<file path="src/rtl/ft245_pkg.sv">
// Shared types for the FT245 bridge: FSM states, arbitration direction, level width helper.
// Latency: n/a (types and constant functions only).
// Backpressure: n/a.
package ft245_pkg;

    typedef enum logic [2:0] {
        ST_IDLE,
        ST_RD_STROBE,
        ST_WR_SETUP,
        ST_WR_STROBE,
        ST_WR_HOLD,
        ST_GAP
    } state_e;

    typedef enum logic {
        DIR_RX = 1'b0,
        DIR_TX = 1'b1
    } dir_e;

    // Bits needed to hold an occupancy of 0..depth inclusive.
    function automatic int level_w(input int depth);
        return $clog2(depth + 1);
    endfunction

endpackage

</file>
<file path="src/rtl/ft245_bridge_fifo.sv">
// Synchronous first-word-fall-through FIFO with occupancy output.
// Latency: a push is visible at pop_dat/level one clock later; pop_dat is the live head.
// Backpressure: pushes while full and pops while empty are ignored; caller watches full/empty.
module sync_fifo
    import ft245_pkg::*;
#(
    parameter int DATA_W = 8,
    parameter int DEPTH  = 16
) (
    input  logic                      clk,
    input  logic                      reset,
    input  logic                      push,
    input  logic [DATA_W-1:0]         push_dat,
    input  logic                      pop,
    output logic [DATA_W-1:0]         pop_dat,
    output logic                      full,
    output logic                      empty,
    output logic [level_w(DEPTH)-1:0] level
);

    localparam int AW = $clog2(DEPTH);
    localparam int LW = level_w(DEPTH);

    logic [DATA_W-1:0] mem_q [DEPTH];
    logic [AW-1:0]     wr_ptr_q, wr_ptr_d;
    logic [AW-1:0]     rd_ptr_q, rd_ptr_d;
    logic [LW-1:0]     level_q, level_d;
    logic              push_ok;
    logic              pop_ok;

    assign full    = (level_q == LW'(DEPTH));
    assign empty   = (level_q == '0);
    assign push_ok = push && !full;
    assign pop_ok  = pop && !empty;
    assign pop_dat = mem_q[rd_ptr_q];
    assign level   = level_q;

    // Pointer and occupancy update; DEPTH is a power of two so pointers wrap naturally.
    always_comb begin
        wr_ptr_d = wr_ptr_q;
        rd_ptr_d = rd_ptr_q;
        level_d  = level_q;
        if (push_ok) begin
            wr_ptr_d = wr_ptr_q + AW'(1);
        end
        if (pop_ok) begin
            rd_ptr_d = rd_ptr_q + AW'(1);
        end
        case ({push_ok, pop_ok})
            2'b10:   level_d = level_q + LW'(1);
            2'b01:   level_d = level_q - LW'(1);
            default: level_d = level_q;
        endcase
    end

    // Pointer and occupancy registers.
    always_ff @(posedge clk or posedge reset) begin
        if (reset) begin
            wr_ptr_q <= '0;
            rd_ptr_q <= '0;
            level_q  <= '0;
        end else begin
            wr_ptr_q <= wr_ptr_d;
            rd_ptr_q <= rd_ptr_d;
            level_q  <= level_d;
        end
    end

    // Storage array; contents need no reset because level gates every read.
    always_ff @(posedge clk) begin
        if (push_ok) begin
            mem_q[wr_ptr_q] <= push_dat;
        end
    end

endmodule

</file>
<file path="src/rtl/ft245_bridge.sv">
// FT245-style parallel FIFO bridge: synchronised txe/rxf flags, timed rd/wr strobes, buffered streams.
// Latency: read = 1 + STROBE + GAP clocks; write = SETUP + STROBE + 1 + GAP + 1 clocks per byte.
// Backpressure: tx_ready drops when the TX FIFO is full; pad reads stall while the RX FIFO is full.
module ft245_bridge
    import ft245_pkg::*;
#(
    parameter int DATA_W        = 8,
    parameter int SYNC_STAGES   = 2,
    parameter int TX_DEPTH      = 16,
    parameter int RX_DEPTH      = 16,
    parameter int STROBE_CYCLES = 4,
    parameter int SETUP_CYCLES  = 1,
    parameter int GAP_CYCLES    = 4
) (
    input  logic                         clk,
    input  logic                         reset,
    input  logic [DATA_W-1:0]            tx_data,
    input  logic                         tx_valid,
    output logic                         tx_ready,
    output logic [DATA_W-1:0]            rx_data,
    output logic                         rx_valid,
    input  logic                         rx_ready,
    input  logic [DATA_W-1:0]            pad_data_i,
    output logic [DATA_W-1:0]            pad_data_o,
    output logic                         pad_data_oe,
    input  logic                         pad_txe_n,
    input  logic                         pad_rxf_n,
    output logic                         pad_wr_n,
    output logic                         pad_rd_n,
    output logic [level_w(TX_DEPTH)-1:0] tx_level,
    output logic [level_w(RX_DEPTH)-1:0] rx_level
);

    localparam int MAX_A   = (STROBE_CYCLES > SETUP_CYCLES) ? STROBE_CYCLES : SETUP_CYCLES;
    localparam int MAX_CNT = (MAX_A > GAP_CYCLES) ? MAX_A : GAP_CYCLES;
    localparam int CNT_W   = $clog2(MAX_CNT + 1);

    localparam logic [CNT_W-1:0] STROBE_LAST = CNT_W'(STROBE_CYCLES - 1);
    localparam logic [CNT_W-1:0] SETUP_LAST  = CNT_W'(SETUP_CYCLES - 1);
    localparam logic [CNT_W-1:0] GAP_LAST    = CNT_W'(GAP_CYCLES - 1);

    // The gap must outlast the flag synchroniser or a stale flag would start a second transfer.
    if (GAP_CYCLES < SYNC_STAGES + 1) begin : g_gap_chk
        $error("ft245_bridge: GAP_CYCLES must be at least SYNC_STAGES+1");
    end
    if (SYNC_STAGES < 2) begin : g_sync_chk
        $error("ft245_bridge: SYNC_STAGES must be at least 2");
    end

    // ---------------- flag synchronisers ----------------
    logic [SYNC_STAGES-1:0] txe_sync_q, txe_sync_d;
    logic [SYNC_STAGES-1:0] rxf_sync_q, rxf_sync_d;
    logic                   txe_s;
    logic                   rxf_s;

    for (genvar g = 0; g < SYNC_STAGES; g++) begin : g_sync
        if (g == 0) begin : g_first
            assign txe_sync_d[g] = pad_txe_n;
            assign rxf_sync_d[g] = pad_rxf_n;
        end else begin : g_next
            assign txe_sync_d[g] = txe_sync_q[g-1];
            assign rxf_sync_d[g] = rxf_sync_q[g-1];
        end
    end

    // Synchroniser chains reset to the inactive (high) flag level.
    always_ff @(posedge clk or posedge reset) begin
        if (reset) begin
            txe_sync_q <= '1;
            rxf_sync_q <= '1;
        end else begin
            txe_sync_q <= txe_sync_d;
            rxf_sync_q <= rxf_sync_d;
        end
    end

    assign txe_s = txe_sync_q[SYNC_STAGES-1];
    assign rxf_s = rxf_sync_q[SYNC_STAGES-1];

    // ---------------- FIFOs ----------------
    logic              tx_full, tx_empty, tx_pop;
    logic              rx_full, rx_empty, rx_push;
    logic [DATA_W-1:0] tx_head;

    sync_fifo #(.DATA_W(DATA_W), .DEPTH(TX_DEPTH)) u_tx_fifo (
        .clk      (clk),
        .reset    (reset),
        .push     (tx_valid),
        .push_dat (tx_data),
        .pop      (tx_pop),
        .pop_dat  (tx_head),
        .full     (tx_full),
        .empty    (tx_empty),
        .level    (tx_level)
    );

    sync_fifo #(.DATA_W(DATA_W), .DEPTH(RX_DEPTH)) u_rx_fifo (
        .clk      (clk),
        .reset    (reset),
        .push     (rx_push),
        .push_dat (pad_data_i),
        .pop      (rx_ready),
        .pop_dat  (rx_data),
        .full     (rx_full),
        .empty    (rx_empty),
        .level    (rx_level)
    );

    assign tx_ready = !tx_full;
    assign rx_valid = !rx_empty;

    // ---------------- transfer FSM ----------------
    state_e            state_q, state_d;
    dir_e              prio_q, prio_d;
    logic [CNT_W-1:0]  cnt_q, cnt_d;
    logic              rd_ok, wr_ok;

    assign rd_ok = !rxf_s && !rx_full;
    assign wr_ok = !txe_s && !tx_empty;

    // Next state, phase counter, round-robin priority and FIFO strobes.
    always_comb begin
        state_d = state_q;
        cnt_d   = cnt_q;
        prio_d  = prio_q;
        rx_push = 1'b0;
        tx_pop  = 1'b0;
        case (state_q)
            ST_IDLE: begin
                cnt_d = '0;
                if (rd_ok && (!wr_ok || prio_q == DIR_RX)) begin
                    state_d = ST_RD_STROBE;
                end else if (wr_ok) begin
                    state_d = ST_WR_SETUP;
                end
            end
            ST_RD_STROBE: begin
                if (cnt_q == STROBE_LAST) begin
                    rx_push = 1'b1;
                    cnt_d   = '0;
                    prio_d  = (prio_q == DIR_RX) ? DIR_TX : DIR_RX;
                    state_d = ST_GAP;
                end else begin
                    cnt_d = cnt_q + CNT_W'(1);
                end
            end
            ST_WR_SETUP: begin
                if (cnt_q == SETUP_LAST) begin
                    cnt_d   = '0;
                    state_d = ST_WR_STROBE;
                end else begin
                    cnt_d = cnt_q + CNT_W'(1);
                end
            end
            ST_WR_STROBE: begin
                if (cnt_q == STROBE_LAST) begin
                    cnt_d   = '0;
                    state_d = ST_WR_HOLD;
                end else begin
                    cnt_d = cnt_q + CNT_W'(1);
                end
            end
            ST_WR_HOLD: begin
                tx_pop  = 1'b1;
                cnt_d   = '0;
                prio_d  = (prio_q == DIR_RX) ? DIR_TX : DIR_RX;
                state_d = ST_GAP;
            end
            ST_GAP: begin
                if (cnt_q == GAP_LAST) begin
                    cnt_d   = '0;
                    state_d = ST_IDLE;
                end else begin
                    cnt_d = cnt_q + CNT_W'(1);
                end
            end
            default: begin
                cnt_d   = '0;
                state_d = ST_IDLE;
            end
        endcase
    end

    // FSM state, phase counter and priority registers.
    always_ff @(posedge clk or posedge reset) begin
        if (reset) begin
            state_q <= ST_IDLE;
            cnt_q   <= '0;
            prio_q  <= DIR_RX;
        end else begin
            state_q <= state_d;
            cnt_q   <= cnt_d;
            prio_q  <= prio_d;
        end
    end

    // ---------------- pad outputs ----------------
    logic              wr_n_q, wr_n_d;
    logic              rd_n_q, rd_n_d;
    logic              oe_q, oe_d;
    logic [DATA_W-1:0] data_q, data_d;
    logic              wr_phase;

    // Pad pins decoded from the next state so they come straight from flops, glitch-free.
    always_comb begin
        wr_phase = state_d inside {ST_WR_SETUP, ST_WR_STROBE, ST_WR_HOLD};
        oe_d     = wr_phase;
        data_d   = wr_phase ? tx_head : '0;
        wr_n_d   = (state_d != ST_WR_STROBE);
        rd_n_d   = (state_d != ST_RD_STROBE);
    end

    // Pad output registers; reset releases the bus and parks both strobes high at once.
    always_ff @(posedge clk or posedge reset) begin
        if (reset) begin
            wr_n_q <= 1'b1;
            rd_n_q <= 1'b1;
            oe_q   <= 1'b0;
            data_q <= '0;
        end else begin
            wr_n_q <= wr_n_d;
            rd_n_q <= rd_n_d;
            oe_q   <= oe_d;
            data_q <= data_d;
        end
    end

    assign pad_wr_n    = wr_n_q;
    assign pad_rd_n    = rd_n_q;
    assign pad_data_oe = oe_q;
    assign pad_data_o  = data_q;

endmodule

</file>
<file path="config.mk">
export PLATFORM = ihp-sg13g2
export DESIGN_NAME = ft245_bridge
export DESIGN_NICKNAME = d
export VERILOG_FILES = /design/src/rtl/ft245_pkg.sv /design/src/rtl/ft245_bridge_fifo.sv /design/src/rtl/ft245_bridge.sv
export SDC_FILE = /design/constraint.sdc
export NUM_CORES = 1
export LEC_CHECK = 0
export BUFFER_PORTS_ARGS = -buffer_cell sg13g2_buf_2
export CORE_AREA = 35 35 365 269
export DETAILED_ROUTE_END_ITERATION = 10
export DIE_AREA = 0 0 400 304
export PLACE_DENSITY = 0.58
export SLEW_MARGIN = 0
export SYNTH_ARGS = -nofsm -noshare
export SYNTH_HDL_FRONTEND = slang
export SYNTH_SLANG_ARGS = --single-unit
</file>
<file path="constraint.sdc">
create_clock -name clk -period 2.7 [get_ports clk]
set_clock_uncertainty 0.2 [all_clocks]
set_input_delay 0.135 -clock clk [delete_from_list [all_inputs] [get_ports clk]]
set_output_delay 0.135 -clock clk [all_outputs]
set_load 0.03 [all_outputs]
</file>
# After elaboration in Yosys (flattened, before gate mapping)
# Memory sizes are Yosys's and may differ from the RTL's.
# Cells that the tools add are included.
classes:
  n_addsub: 9
  n_mul: 0
  div_mod_pow: 0
  magnitude_cmp: 0
  eq_ne: 18
  shifts: 0
  mux: 23
  n_bitwise: 1
  reduce_logical: 25
ops:
  columns: ["operator", "count"]
  rows:
  - ["$mux W3", 8]
  - ["$pmux W5 S2", 2]
  - ["$pmux W3 S6", 1]
  - ["$add A4 B1 Y4 const B", 4]
  - ["$eq A3 B2 Y1 const B", 5]
  - ["$add A5 B1 Y5 const B", 2]
  - ["$eq A5 B5 Y1 const B", 2]
  - ["$logic_not A5 Y1", 2]
  - ["$sub A5 B1 Y5 const B", 2]
  - ["$eq A3 B3 Y1 const B", 3]
  - ["$mux W1", 9]
  - ["$mux W8", 1]
  - ["$logic_and A1 B1 Y1", 7]
  - ["$logic_not A1 Y1", 7]
  - ["$logic_not A3 Y1", 2]
  - ["$pmux W3 S2", 1]
  - ["$reduce_bool A2 Y1", 3]
  - ["$eq A2 B1 Y1 const B", 2]
  - ["$eq A2 B2 Y1 const B", 2]
  - ["$add A3 B1 Y3 const B", 1]
  - ["$eq A3 B1 Y1 const B", 1]
  - ["$ne A3 B1 Y1 const B", 1]
  - ["$ne A3 B2 Y1 const B", 1]
  - ["$reduce_bool A3 Y1", 1]
  - ["other kinds (6)", 6]
totals:
  register_bits: 48
  latch_bits: 0
  ramBits: 256
  romBits: 0
  inputBits: 22
  output_inout_bits: 31
  word_cells: 93
  memories: 2
mem_list:
  columns: ["memory", "words", "word_bits", "read_ports", "rd_ports_with_merged_regs", "write_ports", "line", "source"]
  rows:
  - ["u_rx_fifo.mem_q", 16, 8, 1, 0, 1, "ft245_bridge_fifo.sv:24", "logic [DATA_W-1:0] mem_q [DEPTH];"]
  - ["u_tx_fifo.mem_q", 16, 8, 1, 0, 1, "ft245_bridge_fifo.sv:24", null]

# Longest topological paths before layout
# Gate-level depths: netlist (run 1).
depth:
  ltp_word: 11
  ltp_mapped: 10
  mapped_depth_nobuf: 5

# By module
# Synthesis (run 1) repeated with hierarchy kept, for this count alone.
unflattened:
  hier_cells: 1083
  area_unflattened_um2: 27149.9
by_module_without_submodules:
  columns: ["mod", "n_inst", "cells_per_inst", "area_per_inst_um2", "seq_area_each_um2"]
  rows:
  - ["sync_fifo at u_rx_fifo", 1, 500, 12756.6, 6907.4]
  - ["sync_fifo at u_tx_fifo", 1, 491, 12695.1, 6907.4]
  - ["ft245_bridge", 1, 92, 1698.3, 1077.8]

# Least setup slack after synthesis (run 1)
# No wires, ideal clock.
synth_path:
  path_type: "register to register"
  from: "register u_tx_fifo.level_q[0], in the netlist u_tx_fifo.level[0]"
  to: "memory u_tx_fifo.mem_q[6][0]"
  arrival_time_ps: 1222
  required_time_ps: 2378
  slack_ps: 1156
  path_stages_with_launch: 8
  path_buffers: 2
  synth_period_minus_slack_ps: 1544
  cell_sequence: "dfrbpq_1 -> buf_2 -> or4_1 -> o21ai_1 -> nor3_2 -> nand2b_1 -> buf_2 -> mux2_1"
synth_via:
  elab_chain_cells: 5
synth_rtl:
  columns: ["element", "line", "source"]
  rows:
  - ["from (decl)", "ft245_bridge_fifo.sv:27", "logic [LW-1:0] level_q, level_d;"]
  - ["from (signal assigned)", "ft245_bridge_fifo.sv:65", "level_q <= level_d;"]
  - ["$eq A5 B5 Y1", "ft245_bridge_fifo.sv:31", "assign full = (level_q == LW'(DEPTH));"]
  - ["$logic_not A1 Y1", "ft245_bridge_fifo.sv:33", "assign push_ok = push && !full;"]
  - ["$logic_and A1 B1 Y1", "ft245_bridge_fifo.sv:33", null]
  - ["$mux W1", "ft245_bridge_fifo.sv:71", "if (push_ok) begin"]
  - ["$mux W1 (not written as such)", "ft245_bridge_fifo.sv:72", "mem_q[wr_ptr_q] <= push_dat;"]
  - ["to (decl)", "ft245_bridge_fifo.sv:24", null]
# Every way passes these cells.

# Final worst setup path (run 1)
layout_path:
  from: "register u_tx_fifo.level_q[0], in the netlist u_tx_fifo.level[0]"
  to: "memory u_tx_fifo.mem_q[15][5]"
# Same word-level chain as after synthesis.

==> reports/metrics.sh, run 1 <==
DETAILEDROUTE.FIRSTITERATIONVIOLATIONS=261
POWER.NET_SWITCHING_mW=3.84
HOLD_CLASS='reg2reg'
YOSYS_REGISTER_BITS=304
TIMING.CRITICAL_PATH.FANOUT_MAX=8
DIE_H_UM=304
CP_DATA_ARRIVAL_TIME_NS=2.08
MOST_COMMON_LIBRARY_CELL_IN_THE_LAYOUT_IGNORING_FILL_AND_TAPS='dfrbpq_1'
CAP_VIOL_MAX_COUNT=0
PLACEMENTROWS=61
SYN_TO_FINAL_GROWTH_PCT=17.3
CRITICAL-PATH-MAX-STAGE-DELAY_NS=0.90
YOSYS_WARNINGS=1
LARGEST_FAMILY_OF_LOGIC_CELLS_BY_SYNTHESIZED_AREA='multiplexers'
INTERNAL_POWER_mW=13.4
TIMING.FINAL.SETUP_VIOLATIONS=0
RESULT_OF_THE_RUN='finished with violations'
CTS_INSERTED_BUFFERS=47
FINALNETCOUNT=1355
CLOCK_TREE.HTREE_LEVEL_COUNT=3
POST_DRT_VIA_CELL_RATIO=6.00
FLOORPLAN.DIE.WIDTH_UM=400
DOMINANT_CELLS_BY_AREA_AFTER_SYNTHESIS='dfrbpq_1 58%, mux2_1 18%, mux4_1 10%, buf_1 1.7%, buf_2 1.4%'
YS_TYPES=36
CRIT_PATH_END_KIND='flop'
FINAL_SUM_OF_NEGATIVE_SETUP_SLACK_NS=0
SYNTHDOMINANTCELLAREASHARE_PCT=58.0
SYNTH-COMPOUND-AREA-SHARE_PCT=2.63
DRTANTENNAVIOLNETS=0
VIOLATIONS='negative hold slack'
IR_WORST_VDD_mV=6.01
YOSYS-MUX-AREA-FRACTION_PCT=28.5
FINAL_MAX_SLEW_VIOL_COUNT=0
SYNTH.LARGEST_AREA_CELL='dfrbpq_1'
GP_ROUTABILITY_CONGESTION=0.455
HOLD_VIOLATIONS=1
PLACEABLECOREAREA_SQ_UM=76000
WL_UM=44200
CTS.SINKS=304
POST_CTS_HOLD_BUFFER_COUNT=20
CTS_ROOT_BUF='buf_16'
CTS_RESIZED=0
WORST_SLACK_AT_PLACEMENT_NS=0.555
SETUP_REPAIR_AFTER_GLOBAL_ROUTING_MISSED_ITS_MARGIN='no'
ANTENNA_FOUND_INITIAL=0
CTS_POST_SETUP_BUFFERS_INSERTED=0
WORST_SKEW_PAIR.LATE_LATENCY_NS=0.27
GRT.OVERFLOW.TOTAL=0
YOSYS_MOST_USED_DFF='dfrbpq_1'
TIMING.FINAL.CRIT_PERIOD_NS=2.14
MAX_SLEW_MARGIN_PCT=56.5
CRITICAL_PATH_REQUIRED_NS=2.64
LAYOUT-DRIVE-GT1-SHARE_PCT=9.30
POWER.SHARE.SWITCHING_PCT=22.2
GRT_MAX_DEGREE=9
POWER_FRAC_SEQ_PCT=52.5
INITIAL_STANDARD_CELL_UTILIZATION_OF_THE_CORE_PCT=33.8
CELLLEAKAGEPOWER_nW=3090
FIRST_PASS_ITERS=4
SYNTHESIS.AREA_SQ_UM=25700
WL_PER_CELL_UM=33.2
COMMONEST_NON_FILL_NON_TAP_CELLS_IN_THE_LAYOUT='304 x dfrbpq_1, 261 x mux2_1, 256 x tiehi'
TAP-CELL-COUNT=0
MAXIMUM_ACHIEVABLE_FREQUENCY_GHz=0.467
CP_CELL_SEQUENCE='or4_1 -> o21ai_1 -> nor4_1 -> mux2_1'
SYNTH-XOR-AREA-SHARE_PCT=1.36
WORST_PATH_CLK_SLEW_NS=0.02
TRITONCTS_CLOCK_TREE='built'
YOSYS.AREA_SHARE.SIMPLE_PCT=5.05
CRITPATHLAUNCHTYPE='flop'
POWER_DENSITY_nW_PER_UM2=574
POST_SYNTH.CELL_AREA_AVG_SQ_UM=25.9
MIN_PERIOD_OVER_PERIOD_PCT=79.3
CRIT_SLOWEST_CELL='nor4_1'
FANOUT_VIOLATIONS=0
TIMING.CRITICAL_PATH.BUF_INV=0
CLOCKBUFFERDEPTH=3
GRT_PASS1_VIAS=8954
FIN_WORST_HOLD_SLACK_NS=-0.00317
ANTENNADIODECOUNT=0
DESIGN.PORTCOUNT=53
GRT_PASS1_WL_UM=67000
TIMING_WORST_SLEW_PIN_VALUE_NS=1.09
SYNTH-SEQ-AREA-SHARE_PCT=58.0
CPLARGESTDELAYFAMILY='simple AND/OR/NAND/NOR gates'
SETUP.WORST_PATH.CLASS='reg2reg'
MINIMUM_SETUP_SLACK_IN_THE_FINAL_DESIGN_NS=0.560
DIE_FOOTPRINT_SQ_UM=122000
SYNTHCELLS=991
GRT_UTIL_ALL_LAYERS_PCT=4.73
DP.FINAL_HPWL_UM=32500
PLACEMENT.IO_BUFFERS=52
P_COMB_SHARE_PCT=24.3
SHARE_CLK_OF_TOTAL_POWER_PCT=23.2
POST-ROUTE-DRC-COUNT=0
DETAILROUTE.VIA_COUNT=7993
## cells by family after synthesis
group,Yosys count
buf+inv,132
other cells,1
flops,304
xor+xnor,24
compound gates,67
mux,329
simple gates,134
## power groups by stage
stage	clock network [mW]	logic [mW]	registers (mW)
2_1_floorplan	0	3.42	8.85
3_5_place_dp	0	4.23	9.14
3_3_place_gp	0	4.21	9.12
5_1_grt	4.21	4.56	9.22
6_report	4.00	4.21	9.07
4_1_cts	4.05	4.28	9.09
## stage by stage
stage | hold slack [ns] | area, sq um | util (%) | instances | total power [mW]
finish | -0.00317 | 30100 | 39.6 | 1333 | 17.3
detailed placement | -0.0137 | 27600 | 36.3 | 1264 | 13.4
CTS | 0.00185 | 30100 | 39.6 | 1333 | 17.4
floorplan | -0.0164 | 27500 | - | 1246 | 12.3
global placement | -0.0153 | 27600 | 36.3 | 1264 | 13.3
global route | 0.00239 | 30100 | 39.6 | 1333 | 18.0
## registers in the layout (all words and copies together), names as in the netlist
signal              cells
cnt_q                   3
pad_wr_n                1
pad_data_o              8
u_tx_fifo.level         5
u_rx_fifo.wr_ptr_q      4
u_rx_fifo.mem_q       128
pad_data_oe             1
u_tx_fifo.wr_ptr_q      4
rxf_sync_q              2
pad_rd_n                1
u_tx_fifo.rd_ptr_q      4
u_tx_fifo.mem_q       128
u_rx_fifo.rd_ptr_q      4
state_q                 3
prio_q                  1
u_rx_fifo.level         5
txe_sync_q              2
## path summary, 6_finish.rpt
check                                        start                      to  slack [ns]  depth (start not counted)
max in group asynchronous                    reset   u_rx_fifo.wr_ptr_q[3]        1.59                          5
min in group asynchronous                    reset           rxf_sync_q[0]        0.07                          2
worst max register to register  u_tx_fifo.level[0]  u_tx_fifo.mem_q[15][5]        0.56                          4
worst min-delay path                 rxf_sync_q[0]           rxf_sync_q[1]      -0.003                          0
worst min register to register       rxf_sync_q[0]           rxf_sync_q[1]      -0.003                          0
worst max-delay path            u_tx_fifo.level[0]  u_tx_fifo.mem_q[15][5]        0.56                          4
## layer usage
metal	vias up	track usage, %	routed length [um]
Metal1	4298	-	-
Metal2	3649	10.1	21900
Metal3	46	8.83	22100
Metal4	0	0.0204	269
Metal5	-	0	0
## cells in the mapped netlist (6+ instances only)
cell / number
dfrbpq_1: 304
mux2_1: 261
mux4_1: 68
buf_1: 61
buf_2: 40
nand2_1: 39
a21oi_1: 22
inv_1: 21
o21ai_1: 19
a22oi_1: 18
xnor2_1: 18
nand3_1: 16
nor2_1: 14
nor2b_1: 13
and4_1: 6
buf_8: 6
nand2b_1: 6
xor2_1: 6
## worst register-to-register path, stage delays in order (launching register included)
cell	delay, ns
dfrbpq_1	0.25
or4_1	0.17
o21ai_1	0.17
nor4_1	0.90
mux2_1	0.32
## cell type report
class | count | area [sq um]
tie | 256 | 1860
fill | 4414 | 45900
sequential | 304 | 14900
inverter | 21 | 114
timing repair buffer | 149 | 1380
multi-input combinational | 554 | 9650
clock buffer | 49 | 2220
Note: power is estimated with default switching activity, not from simulation.
==> run 2, diff against run 1 <==
- clock period: 2.7 -> 2.15 ns (I/O delays scaled with it)
==> run 2 against run 1 <==
The flow now finishes without violations. Combinational power rose by 29%. Critical path depth up 2. Clock power up 26%. Sequential cell count did not move. Setup slack got worse by 0.39 ns. Power is 26% higher. First-iteration DRC count unchanged. Sequential power rose by 25%. Non-clock buffer count rose by 31. Design area up 1.1%. Largest cell class unchanged. Highest routed layer unchanged.
==> reports/metrics.sh, run 2 (synthesis results as in run 1) <==
RESULT_OF_THE_RUN='finished clean'
TIMING_WORST_SLEW_PIN_VALUE_NS=0.787
INITIAL_STANDARD_CELL_UTILIZATION_OF_THE_CORE_PCT=33.8
WORST_SKEW_PAIR.LATE_LATENCY_NS=0.27
CPLARGESTDELAYFAMILY='buffers and inverters'
METAL3_WIRELENGTH_UM=22300
IR_WORST_VDD_mV=11.0
COMMONEST_NON_FILL_NON_TAP_CELLS_IN_THE_LAYOUT='304 x dfrbpq_1, 261 x mux2_1, 256 x tiehi'
DIE_FOOTPRINT_SQ_UM=122000
TIMING.FINAL.SETUP_VIOLATIONS=0
POST_DRT_VIA_CELL_RATIO=5.90
HOLDPATHSTAGES=1
CLOCKBUFFERDEPTH=3
FINAL_CELLS=1364
TIMING.CRITICAL_PATH.BUF_INV=3
WORST_SLACK_AT_PLACEMENT_NS=0.123
FINAL_SUM_OF_NEGATIVE_SETUP_SLACK_NS=0
PLACEMENTROWS=61
INTERNAL_POWER_mW=16.9
DESIGN.PORTCOUNT=53
CRITICAL_PATH.REG2REG.ENDPOINT='u_rx_fifo.mem_q[15][6]'
DETAILROUTE.VIA_COUNT=8046
ANTENNADIODECOUNT=0
SETUP_REPAIR_AFTER_GLOBAL_ROUTING_MISSED_ITS_MARGIN='no'
PLACEABLECOREAREA_SQ_UM=76000
TAP-CELL-COUNT=0
PLACEMENT.IO_BUFFERS=52
DP.FINAL_HPWL_UM=33200
FANOUT_VIOLATIONS=0
FINALNETCOUNT=1386
GRT_MAX_DEGREE=9
CLOCK_TREE.HTREE_LEVEL_COUNT=3
HOLD_END='prio_q'
CRITPATHLAUNCHTYPE='flop'
CRIT_PATH_FREQUENT_CELL='buf_2'
FINAL.FILL_COUNT=4409
FLOORPLAN.DIE.WIDTH_UM=400
DETAILEDROUTE.FIRSTITERATIONVIOLATIONS=261
POST_DP_CELL_AREA_SQ_UM=27800
FIN_WORST_HOLD_SLACK_NS=0.0941
CP_CELL_SEQUENCE='buf_4 -> buf_2 -> mux4_1 -> a21oi_1 -> o21ai_1 -> buf_2'
SETUP.WORST_PATH.CLASS='reg2out'
FF2FF_PATH_DEPTH=6
GRT_UTIL_ALL_LAYERS_PCT=4.83
POST-ROUTE-DRC-COUNT=0
CTS.SINKS=304
DRTANTENNAVIOLNETS=0
TIMING.CRITICAL_PATH.FANOUT_MAX=8
POWER_DENSITY_nW_PER_UM2=716
CTS_INSERTED_BUFFERS=47
SHARE_CLK_OF_TOTAL_POWER_PCT=23.1
HOLD_VIOLATIONS=0
GRT.OVERFLOW.TOTAL=0
TRITONCTS_CLOCK_TREE='built'
METAL4_WIRELENGTH_UM=366
UTILIZATION_PCT=40.0
CELLLEAKAGEPOWER_nW=3070
GP_ROUTABILITY_CONGESTION=0.455
POWER.NET_SWITCHING_mW=4.86
POWER.SHARE.SWITCHING_PCT=22.3
SYN_TO_FINAL_GROWTH_PCT=18.6
HOLD_CLASS='reg2reg'
R2R-START='cnt_q[1]'
CRIT_PATH_END_KIND='output port'
DIE_H_UM=304
WORST_PATH_CLK_SLEW_NS=0.02
CRIT_SLOWEST_CELL='dfrbpq_1'
LAYOUT-DRIVE-GT1-SHARE_PCT=9.75
CRITICAL-PATH-MAX-STAGE-DELAY_NS=0.38
MAX_SLEW_MARGIN_PCT=68.6
MAXIMUM_ACHIEVABLE_FREQUENCY_GHz=0.504
RRSETUPSLACK_NS=0.23
MIN_FROM='prio_q'
TIMING.FINAL.CRIT_PERIOD_NS=1.98
P_COMB_SHARE_PCT=24.9
WL_UM=45100
MINIMUM_SETUP_SLACK_IN_THE_FINAL_DESIGN_NS=0.165
PLACEDCELLCOUNT=1290
FINAL_MAX_SLEW_VIOL_COUNT=0
CTS_ROOT_BUF='buf_16'
MOST_COMMON_LIBRARY_CELL_IN_THE_LAYOUT_IGNORING_FILL_AND_TAPS='dfrbpq_1'
MIN_PERIOD_OVER_PERIOD_PCT=92.3
ANTENNA_FOUND_INITIAL=0
CAP_VIOL_MAX_COUNT=0
GRT_PASS1_VIAS=8958
DETAIL_ROUTE.WIRELENGTH.METAL2_UM=22500
GRT_PASS1_WL_UM=68200
TOTAL_POWER_mW=21.8
CRITICAL_PATH_REQUIRED_NS=1.84
CP_DATA_ARRIVAL_TIME_NS=1.68
FIN_AREA_SQ_UM=30400
WL_PER_CELL_UM=33.1
FIRST_PASS_ITERS=4
POWER_FRAC_SEQ_PCT=52.0
[run 2: cell types whose count changed in the layout (fill, tap and decap cells not counted), sizes merged]
cell,change
dlygate4sd3,+3
buf,+28
[run 2: timing repair]
item	CTS	global route
setup buffers	0	2
gates resized for setup	0	1
setup endpoints to repair	0	23
endpoints found under the hold margin	144	0
hold buffers	23	0
[run 2: power groups by stage]
stage / registers [mW] / logic (mW) / clock network (mW)
final: 11.3 / 5.44 / 5.03
after global routing: 11.5 / 5.90 / 5.29
after CTS: 11.4 / 5.54 / 5.09
after detailed placement: 11.4 / 5.46 / 0
after global placement: 11.4 / 5.44 / 0
after floorplan: 11.1 / 4.30 / 0
[run 2: worst max path at each step]
| stage | from | endpoint | slack (ns) | cells past startpoint |
|---|---|---|---|---|
| CTS | u_rx_fifo.rd_ptr_q[0] | rx_data[1] | 0.09 | 4 |
| detailed placement | u_tx_fifo.level[2] | u_tx_fifo.mem_q[15][6] | 0.12 | 4 |
| global placement | u_tx_fifo.level[0] | u_tx_fifo.mem_q[15][5] | 0.15 | 4 |
| finish | u_rx_fifo.rd_ptr_q[0] | rx_data[4] | 0.17 | 6 |
| floorplan | u_tx_fifo.level[0] | u_tx_fifo.mem_q[6][0] | 0.61 | 7 |
| global route | u_rx_fifo.rd_ptr_q[0] | rx_data[1] | 0.02 | 4 |
[run 2: layout make-up]
cell class                 count  area (sq um)  area share (%)
timing repair buffer         180          1700            5.58
sequential                   304         14900            48.9
multi-input combinational    554          9660            31.7
inverter                      21           114           0.375
clock buffer                  49          2220            7.30
tie                          256          1860            6.10
[run 2: metal layers]
layer | part of all wire (%) | vias up | GRT usage, %
Metal5 | 0 | - | 0
Metal4 | 0.81 | 0 | 0
Metal3 | 49 | 47 | 8.86
Metal2 | 50 | 3641 | 10.6
Metal1 | - | 4358 | -
